[config.mk]
export PLATFORM = ihp-sg13g2
export DESIGN_NAME = mux4_rr_arbiter
export DESIGN_NICKNAME = d
export VERILOG_FILES = /design/src/rtl/mux4_rr_arbiter_pkg.sv /design/src/rtl/mux4_rr_arbiter_rr_pick4.sv /design/src/rtl/mux4_rr_arbiter.sv
export SDC_FILE = /design/constraint.sdc
export NUM_CORES = 1
export LEC_CHECK = 0
export ABC_AREA = 1
export BUFFER_PORTS_ARGS = -buffer_cell sg13g2_buf_4
export CAP_MARGIN = 5
export CORE_AREA = 35 35 98 101
export DETAILED_ROUTE_END_ITERATION = 6
export DIE_AREA = 0 0 133 136
export PLACE_DENSITY = 0.83
export SYNTH_ARGS = -nofsm -noshare
export SYNTH_HDL_FRONTEND = slang
export SYNTH_SLANG_ARGS = --single-unit
[constraint.sdc]
create_clock -name clk -period 1.3 [get_ports clk]
set_input_delay 0.26 -clock clk [delete_from_list [all_inputs] [get_ports clk]]
set_output_delay 0.26 -clock clk [all_outputs]
set_load 0.01 [all_outputs]
[src/rtl/mux4_rr_arbiter_pkg.sv]
// Shared types and helpers for the 4-input round-robin mux arbiter.
// The state enum, requester count and select width live here.
package mux4_arb_pkg;

    localparam int NUM_REQ = 4;
    localparam int SEL_W   = 2;

    typedef enum logic {
        IDLE  = 1'b0,
        GRANT = 1'b1
    } state_t;

    function automatic logic [NUM_REQ-1:0] idx_to_onehot(input logic [SEL_W-1:0] idx);
        logic [NUM_REQ-1:0] oh;
        oh      = '0;
        oh[idx] = 1'b1;
        return oh;
    endfunction

endpackage

[src/rtl/mux4_rr_arbiter_rr_pick4.sv]
// Combinational round-robin picker: the first set request in order start, start+1, start+2, start+3.
// When i_mask_owner is set, the last slot in that order (the current owner) is excluded.
module rr_pick4
    import mux4_arb_pkg::*;
(
    input  logic [NUM_REQ-1:0] i_req,
    input  logic [SEL_W-1:0]   i_start,
    input  logic               i_mask_owner,
    output logic               o_found,
    output logic [SEL_W-1:0]   o_idx
);

    logic [SEL_W-1:0] w_cand;

    // Scan from the farthest slot down to the nearest, so the nearest set bit is the one that remains.
    always_comb begin
        o_found = 1'b0;
        o_idx   = i_start;
        w_cand  = i_start;
        for (int k = NUM_REQ - 1; k >= 0; k--) begin
            w_cand = i_start + SEL_W'(k);
            if (i_req[w_cand] && !(i_mask_owner && (k == NUM_REQ - 1))) begin
                o_found = 1'b1;
                o_idx   = w_cand;
            end
        end
    end

endmodule

[src/rtl/mux4_rr_arbiter.sv]
// Round-robin arbiter that drives the S1/S0 select pins of a 4:1 mux from a registered grant.
// An owner keeps the grant while it requests. It is forced off after MAX_HOLD cycles if another requester is waiting.
module mux4_rr_arbiter
    import mux4_arb_pkg::*;
#(
    parameter int MAX_HOLD = 8,
    parameter int CNT_W    = 8
) (
    input  logic                 clk,
    input  logic                 rst,
    input  logic [NUM_REQ-1:0]   req,
    output logic [NUM_REQ-1:0]   gnt,
    output logic                 S1,
    output logic                 S0,
    output logic                 busy,
    output logic [CNT_W-1:0]     owner_valid_cnt,
    output state_t               dbg_state
);

    localparam logic [CNT_W-1:0] CNT_MAX = CNT_W'(MAX_HOLD);

    state_t             r_state, w_state;
    logic [NUM_REQ-1:0] r_gnt, w_gnt;
    logic [SEL_W-1:0]   r_sel, w_sel;
    logic               r_busy, w_busy;
    logic [CNT_W-1:0]   r_cnt, w_cnt;
    logic [SEL_W-1:0]   r_last, w_last;

    logic               w_found;
    logic [SEL_W-1:0]   w_idx;
    logic               w_owner_req;
    logic               w_others;
    logic               w_release;

    // In GRANT the owner is always r_last, so one picker serves both states.
    // The search starts just past r_last. In GRANT the owner is masked, which makes it lowest priority on handoff.
    rr_pick4 u_pick (
        .i_req        (req),
        .i_start      (r_last + SEL_W'(1)),
        .i_mask_owner (r_state == GRANT),
        .o_found      (w_found),
        .o_idx        (w_idx)
    );

    assign w_owner_req = |(req & r_gnt);
    assign w_others    = |(req & ~r_gnt);
    assign w_release   = !w_owner_req || ((r_cnt == CNT_MAX) && w_others);

    always_comb begin
        w_state = r_state;
        w_gnt   = r_gnt;
        w_sel   = r_sel;
        w_busy  = r_busy;
        w_cnt   = r_cnt;
        w_last  = r_last;
        case (r_state)
            IDLE: begin
                w_gnt  = '0;
                w_busy = 1'b0;
                w_cnt  = '0;
                if (w_found) begin
                    w_state = GRANT;
                    w_gnt   = idx_to_onehot(w_idx);
                    w_sel   = w_idx;
                    w_busy  = 1'b1;
                    w_cnt   = CNT_W'(1);
                    w_last  = w_idx;
                end
            end
            GRANT: begin
                if (!w_release) begin
                    if (r_cnt < CNT_MAX) begin
                        w_cnt = r_cnt + CNT_W'(1);
                    end
                end else if (w_found) begin
                    w_gnt  = idx_to_onehot(w_idx);
                    w_sel  = w_idx;
                    w_busy = 1'b1;
                    w_cnt  = CNT_W'(1);
                    w_last = w_idx;
                end else begin
                    // r_sel is left alone so the mux select does not move while idle.
                    w_state = IDLE;
                    w_gnt   = '0;
                    w_busy  = 1'b0;
                    w_cnt   = '0;
                end
            end
            default: begin
                w_state = IDLE;
            end
        endcase
    end

    always_ff @(posedge clk or posedge rst) begin
        if (rst) begin
            r_state <= IDLE;
            r_gnt   <= '0;
            r_sel   <= '0;
            r_busy  <= 1'b0;
            r_cnt   <= '0;
            r_last  <= SEL_W'(NUM_REQ - 1);
        end else begin
            r_state <= w_state;
            r_gnt   <= w_gnt;
            r_sel   <= w_sel;
            r_busy  <= w_busy;
            r_cnt   <= w_cnt;
            r_last  <= w_last;
        end
    end

    assign gnt             = r_gnt;
    assign S1              = r_sel[1];
    assign S0              = r_sel[0];
    assign busy            = r_busy;
    assign owner_valid_cnt = r_cnt;
    assign dbg_state       = r_state;

endmodule

[ihp-sg13g2_excerpts/config.mk]
# Excerpt of ihp-sg13g2/config.mk
# The design's config.mk overrides what is set with ?=.
export DONT_USE_CELLS += \
sg13g2_lgcp_1 \
sg13g2_sighold \
sg13g2_slgcp_1 \
sg13g2_dfrbp_2
export CORE_MARGIN ?= 17.5
export PLACE_DENSITY ?= 0.65
export MIN_ROUTING_LAYER    ?= Metal2
export MAX_ROUTING_LAYER    ?= Metal5
[ihp-sg13g2_excerpts/tech.lef]
# Excerpt of ihp-sg13g2/lef/sg13g2_tech.lef
LAYER Metal1
  TYPE ROUTING ;
  DIRECTION HORIZONTAL ;
  PITCH 0.42 ;
  WIDTH 0.16 ;
END Metal1
LAYER Metal2
  TYPE ROUTING ;
  DIRECTION VERTICAL ;
  PITCH 0.48 ;
  WIDTH 0.20 ;
END Metal2
LAYER Metal3
  TYPE ROUTING ;
  DIRECTION HORIZONTAL ;
  PITCH 0.42 ;
  WIDTH 0.20 ;
END Metal3
LAYER Metal4
  TYPE ROUTING ;
  DIRECTION VERTICAL ;
  PITCH 0.48 ;
  WIDTH 0.20 ;
END Metal4
LAYER Metal5
  TYPE ROUTING ;
  DIRECTION HORIZONTAL ;
  PITCH 0.42 ;
  WIDTH 0.20 ;
END Metal5
# Excerpt of ihp-sg13g2/lef/sg13g2_stdcell.lef
SITE CoreSite
  CLASS CORE ;
  SIZE 0.48 BY 3.78 ;
END CoreSite
[ihp-sg13g2_excerpts/setRC.tcl]
# Excerpt of ihp-sg13g2/setRC.tcl
# Resistance in kohm and capacitance in pF, per um of wire. Final timing uses extracted values instead.
set_layer_rc -layer Metal2 -resistance 2.53519E-03 -capacitance 1.69121E-04
set_layer_rc -layer Metal3 -resistance 1.54329E-03 -capacitance 1.82832E-04
set_layer_rc -layer Metal4 -resistance 6.31424E-04 -capacitance 1.66454E-04
set_layer_rc -layer Metal5 -resistance 6.84051E-04 -capacitance 8.57431E-05
set_wire_rc -signal -resistance 2.07259E-03 -capacitance 1.73072E-04
set_wire_rc -clock -resistance 2.48603E-03 -capacitance 1.44812E-04
[ihp-sg13g2_excerpts/cells.lib]
/* Parts of the Liberty data used for synthesis and timing (excerpt, values as in the source). It
   holds, for a selection of cell families, the type with the most total area after synthesis of the
   first run. Some cells of the worst setup path after synthesis of the first run are included.
   Delay tables are given for some arcs of that path, cut to the rows and columns near its slews and
   loads. Of an arc's conditions, only those that set its delay on the path are kept. The other
   tables are samples, cut to their first index points. Other cells, attributes and tables are
   omitted. */
/* ihp-sg13g2/lib/sg13g2_stdcell_typ_1p20V_25C.lib */
library (sg13g2_stdcell_typ_1p20V_25C) {
  delay_model : table_lookup;
  capacitive_load_unit (1,pf);
  leakage_power_unit : "1pW";
  time_unit : "1ns";
  voltage_unit : "1V";
  nom_temperature : 25;
  nom_voltage : 1.2;
  operating_conditions (sg13g2_stdcell_typ_1p20V_25C) {
    process : 1;
    temperature : 25;
    voltage : 1.2;
  }
  lu_table_template (TIMING_DELAY_7x7ds1) {
    variable_1 : input_net_transition;
    variable_2 : total_output_net_capacitance;
  }
  power_lut_template (passive_POWER_7x1ds1) {
    variable_1 : input_transition_time;
  }
  cell (sg13g2_a21oi_1) {
    area : 9.072;
    cell_leakage_power : 114.477;
    pin (Y) {
      direction : "output";
      function : "!((A1*A2)+B1)";
    }
    pin (A1) {
      direction : "input";
      capacitance : 0.00301392;
    }
    pin (A2) {
      direction : "input";
      capacitance : 0.00304949;
    }
    pin (B1) {
      direction : "input";
      capacitance : 0.00287829;
    }
  }
  cell (sg13g2_a21oi_2) {
    area : 14.5152;
    pin (Y) {
      direction : "output";
      function : "!((A1*A2)+B1)";
      timing () {
        related_pin : "B1";
        timing_sense : negative_unate;
        timing_type : combinational;
        when : "(A1 * !A2)";
        cell_rise (TIMING_DELAY_7x7ds1) {
          index_1 ("0.0966, 0.174");
          index_2 ("0.001, 0.0468");
          values ( \
            "0.0660543, 0.212434", \
            "0.0811689, 0.246335" \
          );
        }
      }
    }
    pin (A1) {
      direction : "input";
      capacitance : 0.00581304;
    }
    pin (A2) {
      direction : "input";
      capacitance : 0.00608028;
    }
    pin (B1) {
      direction : "input";
      capacitance : 0.00564011;
    }
  }
  cell (sg13g2_buf_8) {
    area : 23.5872;
    pin (X) {
      direction : "output";
      function : "A";
      timing () {
        related_pin : "A";
        timing_sense : positive_unate;
        timing_type : combinational;
        cell_rise (TIMING_DELAY_7x7ds1) {
          index_1 ("0.0186, 0.0966, 0.174");
          index_2 ("0.001, 0.1872, 0.312");
          values ( \
            "0.0558704, 0.128711, 0.172578", \
            "0.0936785, 0.167695, 0.211413", \
            "0.118276, 0.194256, 0.23788" \
          );
        }
      }
    }
    pin (A) {
      direction : "input";
      capacitance : 0.00856578;
    }
  }
  cell (sg13g2_dfrbpq_1) {
    area : 48.9888;
    cell_leakage_power : 510.516;
    pin (Q) {
      direction : "output";
      function : "IQ";
      timing () {
        related_pin : "CLK";
        timing_sense : non_unate;
        timing_type : rising_edge;
        cell_fall (TIMING_DELAY_7x7ds1) {
          index_1 ("0.0186, 0.0966");
          index_2 ("0.001, 0.0234");
          values ( \
            "0.154285, 0.209118", \
            "0.191894, 0.246853" \
          );
        }
      }
    }
    pin (CLK) {
      direction : "input";
      capacitance : 0.00276968;
      internal_power () {
        rise_power (passive_POWER_7x1ds1) {
          index_1 ("0.0186, 0.0966, 0.174");
          values ( \
            "0.0110468, 0.0106605, 0.0106869" \
          );
        }
      }
    }
    pin (D) {
      direction : "input";
      capacitance : 0.00141962;
    }
    pin (RESET_B) {
      direction : "input";
      capacitance : 0.00508666;
    }
    ff (IQ,IQN) {
      clear : "RESET_B'";
      clocked_on : "CLK";
      next_state : "D";
    }
  }
  cell (sg13g2_inv_1) {
    area : 5.4432;
    cell_leakage_power : 63.0032;
    pin (Y) {
      direction : "output";
      function : "!(A)";
      timing () {
        related_pin : "A";
        timing_sense : negative_unate;
        timing_type : combinational;
        cell_rise (TIMING_DELAY_7x7ds1) {
          index_1 ("0.0186, 0.0966, 0.174, 0.3294");
          index_2 ("0.001, 0.0234");
          values ( \
            "0.0205647, 0.0848969", \
            "0.0398334, 0.127379", \
            "0.0494593, 0.16103", \
            "0.06145, 0.213087" \
          );
        }
      }
    }
    pin (A) {
      direction : "input";
      capacitance : 0.00286745;
    }
  }
  cell (sg13g2_nand2_1) {
    area : 7.2576;
    cell_leakage_power : 81.2456;
    pin (Y) {
      direction : "output";
      function : "!(A*B)";
      timing () {
        related_pin : "A";
        timing_sense : negative_unate;
        timing_type : combinational;
        cell_rise (TIMING_DELAY_7x7ds1) {
          index_1 ("0.0186, 0.0966");
          index_2 ("0.001, 0.0234, 0.039");
          values ( \
            "0.022718, 0.0868603, 0.130096", \
            "0.0437056, 0.129513, 0.174291" \
          );
        }
        cell_fall (TIMING_DELAY_7x7ds1) {
          index_1 ("0.0186, 0.0966");
          index_2 ("0.001, 0.0234, 0.039");
          values ( \
            "0.0301493, 0.124142, 0.187883", \
            "0.0529312, 0.165599, 0.230177" \
          );
        }
      }
    }
    pin (A) {
      direction : "input";
      capacitance : 0.00288593;
    }
    pin (B) {
      direction : "input";
      capacitance : 0.00297812;
    }
  }
  cell (sg13g2_nand2_2) {
    area : 10.8864;
    pin (Y) {
      direction : "output";
      function : "!(A*B)";
      timing () {
        related_pin : "B";
        timing_sense : negative_unate;
        timing_type : combinational;
        cell_fall (TIMING_DELAY_7x7ds1) {
          index_1 ("0.0186, 0.0966");
          index_2 ("0.001, 0.0468");
          values ( \
            "0.0335398, 0.133185", \
            "0.0573555, 0.170153" \
          );
        }
      }
    }
    pin (A) {
      direction : "input";
      capacitance : 0.00559162;
    }
    pin (B) {
      direction : "input";
      capacitance : 0.00571313;
    }
  }
  cell (sg13g2_nor2_1) {
    area : 7.2576;
    cell_leakage_power : 82.9235;
    pin (Y) {
      direction : "output";
      function : "!(A+B)";
    }
    pin (A) {
      direction : "input";
      capacitance : 0.00304068;
    }
    pin (B) {
      direction : "input";
      capacitance : 0.00291906;
    }
  }
}
### Cells and area after synthesis of the first run, for the excerpt's cell types

Instances and area
* dfrbpq_1: number 18, area of all instances 881.8 sq um
* nand2_1: number 44, area of all instances 319.3 sq um
* inv_1: number 24, area of all instances 130.6 sq um
* nor2_1: number 13, area of all instances 94.3 sq um
* a21oi_1: number 7, area of all instances 63.5 sq um
* buf_8: number 2, area of all instances 47.2 sq um
* nand2_2: number 2, area of all instances 21.8 sq um
* a21oi_2: number 1, area of all instances 14.5 sq um
* types not in the excerpt (14): number 28, area of all instances 283.0 sq um
* all cells: number 139, area of all instances 1856.1 sq um

### Cell delays on the worst setup path before layout of the first run

OpenSTA, ideal clock, no wires.

* path type: register to register
* launch clock arrival: 0.0000 ns

Arcs
* dfrbpq_1: pins CLK to Q, transitions rise to fall, input transition 0.0000 ns, fanout 2, load capacitance 0.0128 pF, cell delay 0.1742 ns
* inv_1: pins A to Y, transitions fall to rise, input transition 0.0484 ns, fanout 2, load capacitance 0.0061 pF, cell delay 0.0447 ns
* nand4_1: pins D to Y, transitions rise to fall, input transition 0.0386 ns, fanout 2, load capacitance 0.0057 pF, cell delay 0.1268 ns
* inv_1: pins A to Y, transitions fall to rise, input transition 0.1017 ns, fanout 1, load capacitance 0.0031 pF, cell delay 0.0489 ns
* nand3_1: pins B to Y, transitions rise to fall, input transition 0.0378 ns, fanout 2, load capacitance 0.0056 pF, cell delay 0.0877 ns
* nand3_1: pins A to Y, transitions fall to rise, input transition 0.0767 ns, fanout 1, load capacitance 0.0087 pF, cell delay 0.0702 ns
* buf_8: pins A to X, transitions rise to rise, input transition 0.0689 ns, fanout 10, load capacitance 0.0332 pF, cell delay 0.0930 ns
* nand2_2: pins B to Y, transitions rise to fall, input transition 0.0321 ns, fanout 7, load capacitance 0.0289 pF, cell delay 0.0997 ns
* a21oi_2: pins B1 to Y, transitions fall to rise, input transition 0.0984 ns, fanout 3, load capacitance 0.0088 pF, cell delay 0.0914 ns
* nand2_1: pins A to Y, transitions rise to fall, input transition 0.0742 ns, fanout 1, load capacitance 0.0028 pF, cell delay 0.0552 ns
* nand2_1: pins A to Y, transitions fall to rise, input transition 0.0394 ns, fanout 1, load capacitance 0.0014 pF, cell delay 0.0296 ns

* arrival time: 0.9214 ns
* data required time: 1.1833 ns
* path slack: 0.2618 ns

==> results.sh, run 1 <==
export IMPL_cts_tree="built"
export IMPL_end_kind="register"
export IMPL_synth_simple_area_share_pct=32.7
export IMPL_rsz0062_at_grt="false"
export IMPL_setup_ws_ns=0.0901
export IMPL_ant_nets=0
export IMPL_post_place_ws_ns=0.0260
export IMPL_drc=0
export IMPL_mostFrequentLayoutCells="42 x nand2_1, 26 x inv_1, 21 x buf_4, 17 x dfrbpq_1, 13 x nor2_1"
export IMPL_fin_hold_ws_ns=0.302
export IMPL_synth_compound_area_share_pct=8.21
export IMPL_outcome="completed"
export IMPL_cap_violations=0
export IMPL_final_util_pct=59.8
export IMPL_max_freq_mhz=827
export IMPL_startpoint="r_last[0]"
export IMPL_regToRegStartpoint="r_last[0]"
export IMPL_dieWidth_um=133
export IMPL_drt_metal2_wl_um=2150
export IMPL_grt_first_pass_wirelength_um=6390
export IMPL_finalSetupTns_ns=0
export IMPL_grt_pass1_vias=953
export IMPL_nNetsFinal=180
export IMPL_power_density_mw_per_mm2=1050
export IMPL_cts_clk_slew_worst_paths_ns=0.06
export IMPL_hold_path_class="reg -> reg"
export IMPL_max_slew_margin_pct=92.2
export IMPL_cp_cell_sequence="buf_8, o21ai_1, inv_1, a21oi_2, or2_1, nand2_2, a21oi_2, nand2_1, nand2_1"
export IMPL_cts_sinks=18
export IMPL_layout_drive_gt1_share_pct=21.8
export IMPL_max_stage_delay_ns=0.23
export IMPL_route_top_layer_used="Metal5"
export IMPL_cts_path_max_buffers=2
export IMPL_drv_fanout=0
export IMPL_multiInputGateArea_um2=807
export IMPL_start_util_pct=48.8
export IMPL_cp_max_fo=7
export IMPL_ctsHoldBuffers=0
export IMPL_maxSlewViolCount=0
export IMPL_avgSynthCellArea_um2=13.4
export IMPL_antenna_found_initial=0
export IMPL_worstReg2RegEnd="gnt[0]"
export IMPL_viasPerCell=5.83
export IMPL_skew_ns=0.00702
export IMPL_synth_nets=145
export IMPL_synth_comb_area_leader="simple AND/OR/NAND/NOR gates"
export IMPL_synthXorXnorAreaFrac_pct=1.56
export IMPL_num_vias=1015
export IMPL_fin_crit_sh_pct=93.1
export IMPL_r2r_cells=9
export IMPL_cp_required_ns=1.37
export IMPL_synth_seq_cells=18
export IMPL_hold_depth=2
export IMPL_port_buffers=21
export IMPL_numCtsBuffers=5
export IMPL_yosysWarnings=1
export IMPL_syn_to_final_growth_pct=22.5
export IMPL_diodes=0
export IMPL_timing_worst_setup_path_type="reg -> reg"
export IMPL_track_usage_pct=3.23
export IMPL_worst_path_max_delay_cell="dfrbpq_2"
export IMPL_finalHoldViolations=0
export IMPL_final_common_cell="nand2_1"
export IMPL_cts_root_buf="buf_2"
export IMPL_clock_latency_ns=0.19
export IMPL_tap_cells=0
export IMPL_synthMuxAreaShare_pct=0
export IMPL_fill_cells=209
export IMPL_reg2reg_slack_ns=0.09
export IMPL_placementRows=16
export IMPL_peakVddDrop_uv=11600
export IMPL_wl_metal3_um=1660
export IMPL_finalPower_mw=2.39
export IMPL_seq_area_um2=884
export IMPL_wl_per_cell_um=23.2
export IMPL_setup_violations_final=0
export IMPL_first_iter_violations=74
export IMPL_grt_max_degree=9
export IMPL_crit_end="gnt[0]"
export IMPL_dieArea_mm2=0.0181
export IMPL_crit_path_start_kind="register"
export IMPL_fp_coreArea_mm2=0.00380
export IMPL_route_metal4_wl_um=214
export IMPL_grt_overflow_total=0
export IMPL_fp_dieH_um=136
export IMPL_wl_um=4040
export IMPL_syn_area_mm2=0.00186
export IMPL_synth_cells=139
export IMPL_place_congestion=0.475
export IMPL_worstMarginPinSlew_ns=0.196
export IMPL_synth_cell_types=22
export IMPL_yosysSeqAreaShare_pct=47.5
export IMPL_fin_crit_ns=1.21
export IMPL_io_pins=22
export IMPL_place_hpwl_um=3360
export IMPL_leakage_nw=109
export IMPL_arrival_ns=1.28
export IMPL_htree_levels=2
export IMPL_first_pass_iters=4
## cell usage after synthesis
library cell	instances	area [µm²]
a21o_1	2	25.4
a21oi_1	7	63.5
a21oi_2	1	14.5
a22oi_1	2	21.7
and2_1	1	9.07
buf_8	2	47.2
dfrbpq_1	18	882
inv_1	24	131
inv_2	1	7.26
nand2_1	44	319
nand2_2	2	21.8
nand2b_1	1	9.07
nand3_1	6	54.4
nand4_1	3	32.7
nor2_1	13	94.3
nor2_2	1	10.9
nor2b_1	1	9.07
nor3_1	3	27.2
nor4_1	1	10.9
o21ai_1	3	27.2
or2_1	1	9.07
xnor2_1	2	29.0
## where the power goes
part	internal (mW)	switching [mW]
logic	0.451	0.634
clock network	0.0810	0.120
registers	0.997	0.106
## worst max-delay path: cells and delay by family (launching register included)
family,cells,cell delay (ns)
simple gates,4,0.33
flops,1,0.23
compound gates,3,0.36
buf+inv,2,0.17
## worst min-delay path by stage
stage	from	end	slack, ns
6_report	owner_valid_cnt[7]	owner_valid_cnt[7]	0.30
2_1_floorplan	owner_valid_cnt[4]	owner_valid_cnt[4]	0.29
3_5_place_dp	owner_valid_cnt[7]	owner_valid_cnt[7]	0.29
5_1_grt	owner_valid_cnt[6]	owner_valid_cnt[6]	0.32
3_3_place_gp	owner_valid_cnt[7]	owner_valid_cnt[7]	0.28
4_1_cts	owner_valid_cnt[6]	owner_valid_cnt[6]	0.31
## flip-flops by register name, summed over array words and instances (netlist names)
name / count
owner_valid_cnt: 8
gnt: 4
r_last: 2
r_sel: 2
busy: 1
dbg_state: 1
## routing by layer
layer   vias to the layer above  track usage (%)
Metal2                      448             8.98
Metal4                        2                0
Metal1                      515                -
Metal3                       50             4.48
Metal5                        -                0
## cells by family (layout without fill, tap and decap cells)
kind of cell              after synthesis  in the layout
AOI/OAI and AO/OA                      15             15
buffers and inverters                  27             62
DFF                                    18             18
and+or+nand+nor                        77             77
xor gates and xnor gates                2              2
## area by class of cell
class | count | share of cell area (%)
Timing Repair Buffer | 30 | 17.1
Clock buffer | 5 | 2.00
Sequential cell | 18 | 38.9
Multi-Input combinational cell | 94 | 35.5
Inverter | 25 | 6.07
Clock inverter | 2 | 0.479
## stage by stage
stage          std cells  area, µm²
2_1_floorplan        139       1860
3_3_place_gp         162       2160
3_5_place_dp         162       2160
4_1_cts              169       2220
5_1_grt              174       2270
6_report             174       2270
## timing repair
item,in CTS,in global routing
setup buffers,0,5
gates resized for setup,0,5
endpoints found under the setup margin,0,9
Note: power is estimated with default switching activity, not from simulation.
==> run 2, diff against run 1 <==
- PLACE_DENSITY: 0.83 -> 0.71
==> results.sh, run 2 (synthesis gave the netlist of run 1 again) <==
export IMPL_outcome="completed"
export IMPL_cap_violations=0
export IMPL_dieArea_mm2=0.0181
export IMPL_drt_metal2_wl_um=2140
export IMPL_fin_crit_ns=1.20
export IMPL_antenna_found_initial=0
export IMPL_drc=0
export IMPL_route_metal4_wl_um=105
export IMPL_cts_sinks=18
export IMPL_dieWidth_um=133
export IMPL_htree_levels=2
export IMPL_first_iter_violations=71
export IMPL_placementRows=16
export IMPL_num_vias=968
export IMPL_grt_pass1_vias=906
export IMPL_grt_overflow_total=0
export IMPL_port_buffers=21
export IMPL_wl_um=3820
export IMPL_grt_max_degree=9
export IMPL_placed_area_mm2=0.00215
export IMPL_worstReg2RegEnd="gnt[0]"
export IMPL_power_density_mw_per_mm2=1040
export IMPL_r2r_cells=11
export IMPL_cts_root_buf="buf_2"
export IMPL_ant_nets=0
export IMPL_cp_max_fo=8
export IMPL_peakVddDrop_uv=11900
export IMPL_ctsHoldBuffers=0
export IMPL_setup_violations_final=0
export IMPL_grt_first_pass_wirelength_um=5910
export IMPL_regToRegStartpoint="r_last[0]"
export IMPL_fin_area_mm2=0.00223
export IMPL_timing_worst_setup_path_type="reg -> reg"
export IMPL_wl_metal3_um=1570
export IMPL_clock_latency_ns=0.20
export IMPL_diodes=0
export IMPL_largest_reg_flops=8
export IMPL_crit_end="gnt[0]"
export IMPL_final_util_pct=58.7
export IMPL_multiInputGateArea_um2=798
export IMPL_end_kind="register"
export IMPL_track_usage_pct=3.02
export IMPL_route_top_layer_used="Metal4"
export IMPL_crit_path_start_kind="register"
export IMPL_cp_required_ns=1.38
export IMPL_fp_dieH_um=136
export IMPL_hold_path_class="reg -> reg"
export IMPL_numCtsBuffers=5
export IMPL_cts_path_max_buffers=2
export IMPL_max_freq_mhz=833
export IMPL_cts_clk_slew_worst_paths_ns=0.06
export IMPL_mostFrequentLayoutCells="43 x nand2_1, 26 x inv_1, 21 x buf_4, 17 x dfrbpq_1, 13 x nor2_1"
export IMPL_startpoint="r_last[0]"
export IMPL_leakage_nw=110
export IMPL_maxSlewViolCount=0
export IMPL_syn_to_final_growth_pct=20.3
export IMPL_worstMarginPinSlew_ns=0.190
export IMPL_path_common_cell="nand2_1"
export IMPL_cp_cell_sequence="buf_1, nor2_1, a21oi_1, nand2_1, nand2_1, nand2_1, nand2_1, nand2_1, nand2_2, nand2_1, nand2_1"
export IMPL_seq_area_um2=884
export IMPL_finalHoldViolations=0
export IMPL_arrival_ns=1.28
export IMPL_skew_ns=0.00737
export IMPL_place_congestion=0.478
export IMPL_viasPerCell=5.63
export IMPL_layout_drive_gt1_share_pct=20.3
export IMPL_fill_cells=209
export IMPL_max_slew_margin_pct=92.4
export IMPL_worst_path_max_delay_cell="dfrbpq_2"
export IMPL_max_stage_delay_ns=0.24
export IMPL_first_pass_iters=4
export IMPL_nNetsFinal=178
export IMPL_tap_cells=0
export IMPL_final_common_cell="nand2_1"
export IMPL_fin_crit_sh_pct=92.4
export IMPL_drv_fanout=0
export IMPL_wl_per_cell_um=22.2
export IMPL_place_hpwl_um=3110
export IMPL_rsz0062_at_grt="true"
export IMPL_io_pins=22
export IMPL_fp_coreArea_mm2=0.00380
export IMPL_cts_tree="built"
export IMPL_start_util_pct=48.8
export IMPL_reg2reg_slack_ns=0.1
## run 2: cell types whose count changed in the layout (fill, tap and decap cells not counted), sizes merged
cell,previous run,this run
buf,35,33
## run 2: through the flow
stage	setup TNS (ns)	cells	power, mW	setup slack [ns]	hold slack [ns]
floorplan	0	139	1.80	0.262	0.288
CTS	0	170	2.31	0.0495	0.299
finish	0	172	2.32	0.0991	0.299
detailed placement	0	163	2.09	0.00708	0.281
global placement	0	163	2.07	0.0139	0.279
global route	-0.0285	172	2.50	-0.0177	0.309
## run 2: worst min path at each step
stage / to / cells after the start / start
floorplan: owner_valid_cnt[4] / 2 / owner_valid_cnt[4]
global placement: owner_valid_cnt[6] / 2 / owner_valid_cnt[6]
detailed placement: owner_valid_cnt[4] / 2 / owner_valid_cnt[4]
CTS: owner_valid_cnt[4] / 2 / owner_valid_cnt[4]
global route: owner_valid_cnt[4] / 2 / owner_valid_cnt[4]
finish: owner_valid_cnt[4] / 2 / owner_valid_cnt[4]
## run 2: layout make-up
cell class                 count  share of cell area [%]
inverter                      25                    6.17
timing repair buffer          28                    16.0
clock inverter                 2                   0.487
sequential                    18                    39.6
clock buffer                   5                    2.03
multi-input combinational     94                    35.7
## run 2: power by group
group	internal [mW]	switching, mW	total, mW
sequential	0.996	0.104	1.10
clock	0.0811	0.127	0.208
combinational	0.417	0.597	1.01
## run 2: metal layers
metal	GRT usage [%]	up-vias
Metal1	-	513
Metal2	8.01	430
Metal3	4.49	25
Metal4	0	0
Metal5	0	-
## run 2: critical path, delay by kind of cell, from the launching register on
family | cells | cell delay [ns]
compound gates | 1 | 0.13
buf+inv | 1 | 0.11
flops | 1 | 0.24
simple gates | 9 | 0.61
## run 2: timing repair
item | in CTS | in global routing
setup endpoints to repair | 0 | 9
resized for setup | 0 | 3
setup buffers | 0 | 2
endpoints found under the hold margin | 0 | 0
==> run 3, diff against run 2 <==
- CELL_PAD_IN_SITES_DETAIL_PLACEMENT: not set -> 2
- CELL_PAD_IN_SITES_GLOBAL_PLACEMENT: not set -> 2
- CORE_AREA: 35 35 98 101 -> not set
- CORE_MARGIN: not set -> 35
- CORE_UTILIZATION: not set -> 33
- DIE_AREA: 0 0 133 136 -> not set
- PLACE_DENSITY: 0.71 -> not set
- PLACE_DENSITY_LB_ADDON: not set -> 0.1
==> results.sh, run 3 (synthesis gave the netlist of run 1 again) <==
export IMPL_tap_cells=0
export IMPL_max_slew_margin_pct=90.3
export IMPL_nNetsFinal=189
export IMPL_placementRows=19
export IMPL_cap_violations=0
export IMPL_cp_max_fo=6
export IMPL_htree_levels=2
export IMPL_fp_dieH_um=145
export IMPL_cts_tree="built"
export IMPL_numCtsBuffers=5
export IMPL_grt_max_degree=9
export IMPL_arrival_ns=1.32
export IMPL_viasPerCell=5.38
export IMPL_worstMarginPinSlew_ns=0.243
export IMPL_mostFrequentLayoutCells="38 x nand2_1, 26 x buf_4, 25 x inv_1, 17 x dfrbpq_1, 16 x buf_1"
export IMPL_wl_per_cell_um=25.4
export IMPL_post_place_ws_ns=-0.0151
export IMPL_outcome="completed"
export IMPL_finalHoldViolations=0
export IMPL_io_pins=22
export IMPL_largest_reg_flops=8
export IMPL_fp_coreArea_mm2=0.00538
export IMPL_peakVddDrop_uv=8120
export IMPL_end_kind="register"
export IMPL_fin_hold_ws_ns=0.296
export IMPL_drv_fanout=0
export IMPL_place_hpwl_um=3860
export IMPL_cts_path_max_buffers=2
export IMPL_setup_violations_final=0
export IMPL_power_density_mw_per_mm2=1110
export IMPL_layout_drive_gt1_share_pct=23.5
export IMPL_clock_latency_ns=0.19
export IMPL_final_common_cell="nand2_1"
export IMPL_cts_clk_slew_worst_paths_ns=0.04
export IMPL_wl_um=4660
export IMPL_num_vias=984
export IMPL_setup_ws_ns=0.0548
export IMPL_syn_to_final_growth_pct=28.3
export IMPL_maxSlewViolCount=0
export IMPL_finalPower_mw=2.63
export IMPL_fin_crit_ns=1.25
export IMPL_ant_nets=0
export IMPL_dieWidth_um=145
export IMPL_rsz0062_at_grt="true"
export IMPL_grt_pass1_vias=1094
export IMPL_skew_ns=0.00288
export IMPL_grt_first_pass_wirelength_um=7290
export IMPL_port_buffers=21
export IMPL_first_iter_violations=66
export IMPL_leakage_nw=194
export IMPL_track_usage_pct=3.03
export IMPL_cts_sinks=18
export IMPL_hold_path_class="reg -> reg"
export IMPL_fin_crit_sh_pct=95.8
export IMPL_cts_root_buf="buf_4"
export IMPL_final_util_pct=44.3
export IMPL_ctsHoldBuffers=0
export IMPL_drc=0
export IMPL_dieArea_mm2=0.0210
export IMPL_fill_cells=378
export IMPL_diodes=0
export IMPL_start_util_pct=34.5
export IMPL_max_freq_mhz=803
export IMPL_antenna_found_initial=0
export IMPL_crit_path_start_kind="register"
export IMPL_cp_required_ns=1.37
export IMPL_first_pass_iters=4
export IMPL_grt_overflow_total=0
export IMPL_timing_worst_setup_path_type="reg -> reg"
export IMPL_place_congestion=0.481
-- run 3: changes by cell type in the layout (fill, tap and decap cells not counted) --
cell,delta
buf_1,+10
inv_2,+1
buf_4,+5
buf_2,-5
nand2_1,-5
buf_8,+1
nand2_2,+5
a21oi_2,+1
inv_1,-1
a21oi_1,-1
-- run 3: layer usage --
layer / wire [µm] / share of wire (%) / GRT usage (%)
Metal5: 0 / 0 / 0
Metal4: 11 / 0.24 / 0
Metal2: 2820 / 61 / 8.24
Metal3: 1820 / 39 / 4.30
-- run 3: worst max-delay path, stage by stage, from the launching register on --
cell and delay (ns):
dfrbpq_2 0.23, buf_1 0.10, xnor2_1 0.13, inv_1 0.09, nor2_1 0.08, nor2_1 0.05, nand2_1 0.04, nand2_1 0.04
nand2_1 0.08, nand2_2 0.07, nor2_2 0.10, buf_2 0.11, a21oi_2 0.03
-- run 3: final cells by class --
cell class	instances	area [µm²]	share of cell area [%]
Sequential cell	18	884	37.1
Inverter	25	140	5.86
Clock inverter	2	10.9	0.457
Multi-Input combinational cell	94	822	34.5
Timing Repair Buffer	39	454	19.0
Clock buffer	5	72.6	3.05
-- run 3: worst paths after layout --
path	slack [ns]	cells past startpoint	from	endpoint
worst max-delay path	0.05	12	r_last[0]	r_last[1]
worst min-delay path	0.30	2	owner_valid_cnt[7]	owner_valid_cnt[7]
worst max register to register	0.05	12	r_last[0]	r_last[1]
worst min register to register	0.30	2	owner_valid_cnt[7]	owner_valid_cnt[7]
max in group asynchronous	0.67	3	rst	dbg_state
min in group asynchronous	0.32	2	rst	busy
-- run 3: repair_timing --
item / 4_1_cts / 5_1_grt
setup endpoints to repair: 6 / 10
setup buffers: 0 / 10
pin swaps: 0 / 7
resized for setup: 1 / 11
-- run 3: stage by stage --
step                      instances  area [µm²]  setup TNS (ns)
final                           183        2380               0
after detailed placement        166        2170         -0.0240
after CTS                       173        2260               0
after global routing            183        2380          -0.225
after global placement          166        2170               0
after floorplan                 139        1860               0
-- run 3: report_power, final --
| part | internal, mW | switching (mW) |
|---|---|---|
| Clock | 0.146 | 0.134 |
| Combinational | 0.525 | 0.723 |
| Sequential | 1.00 | 0.106 |
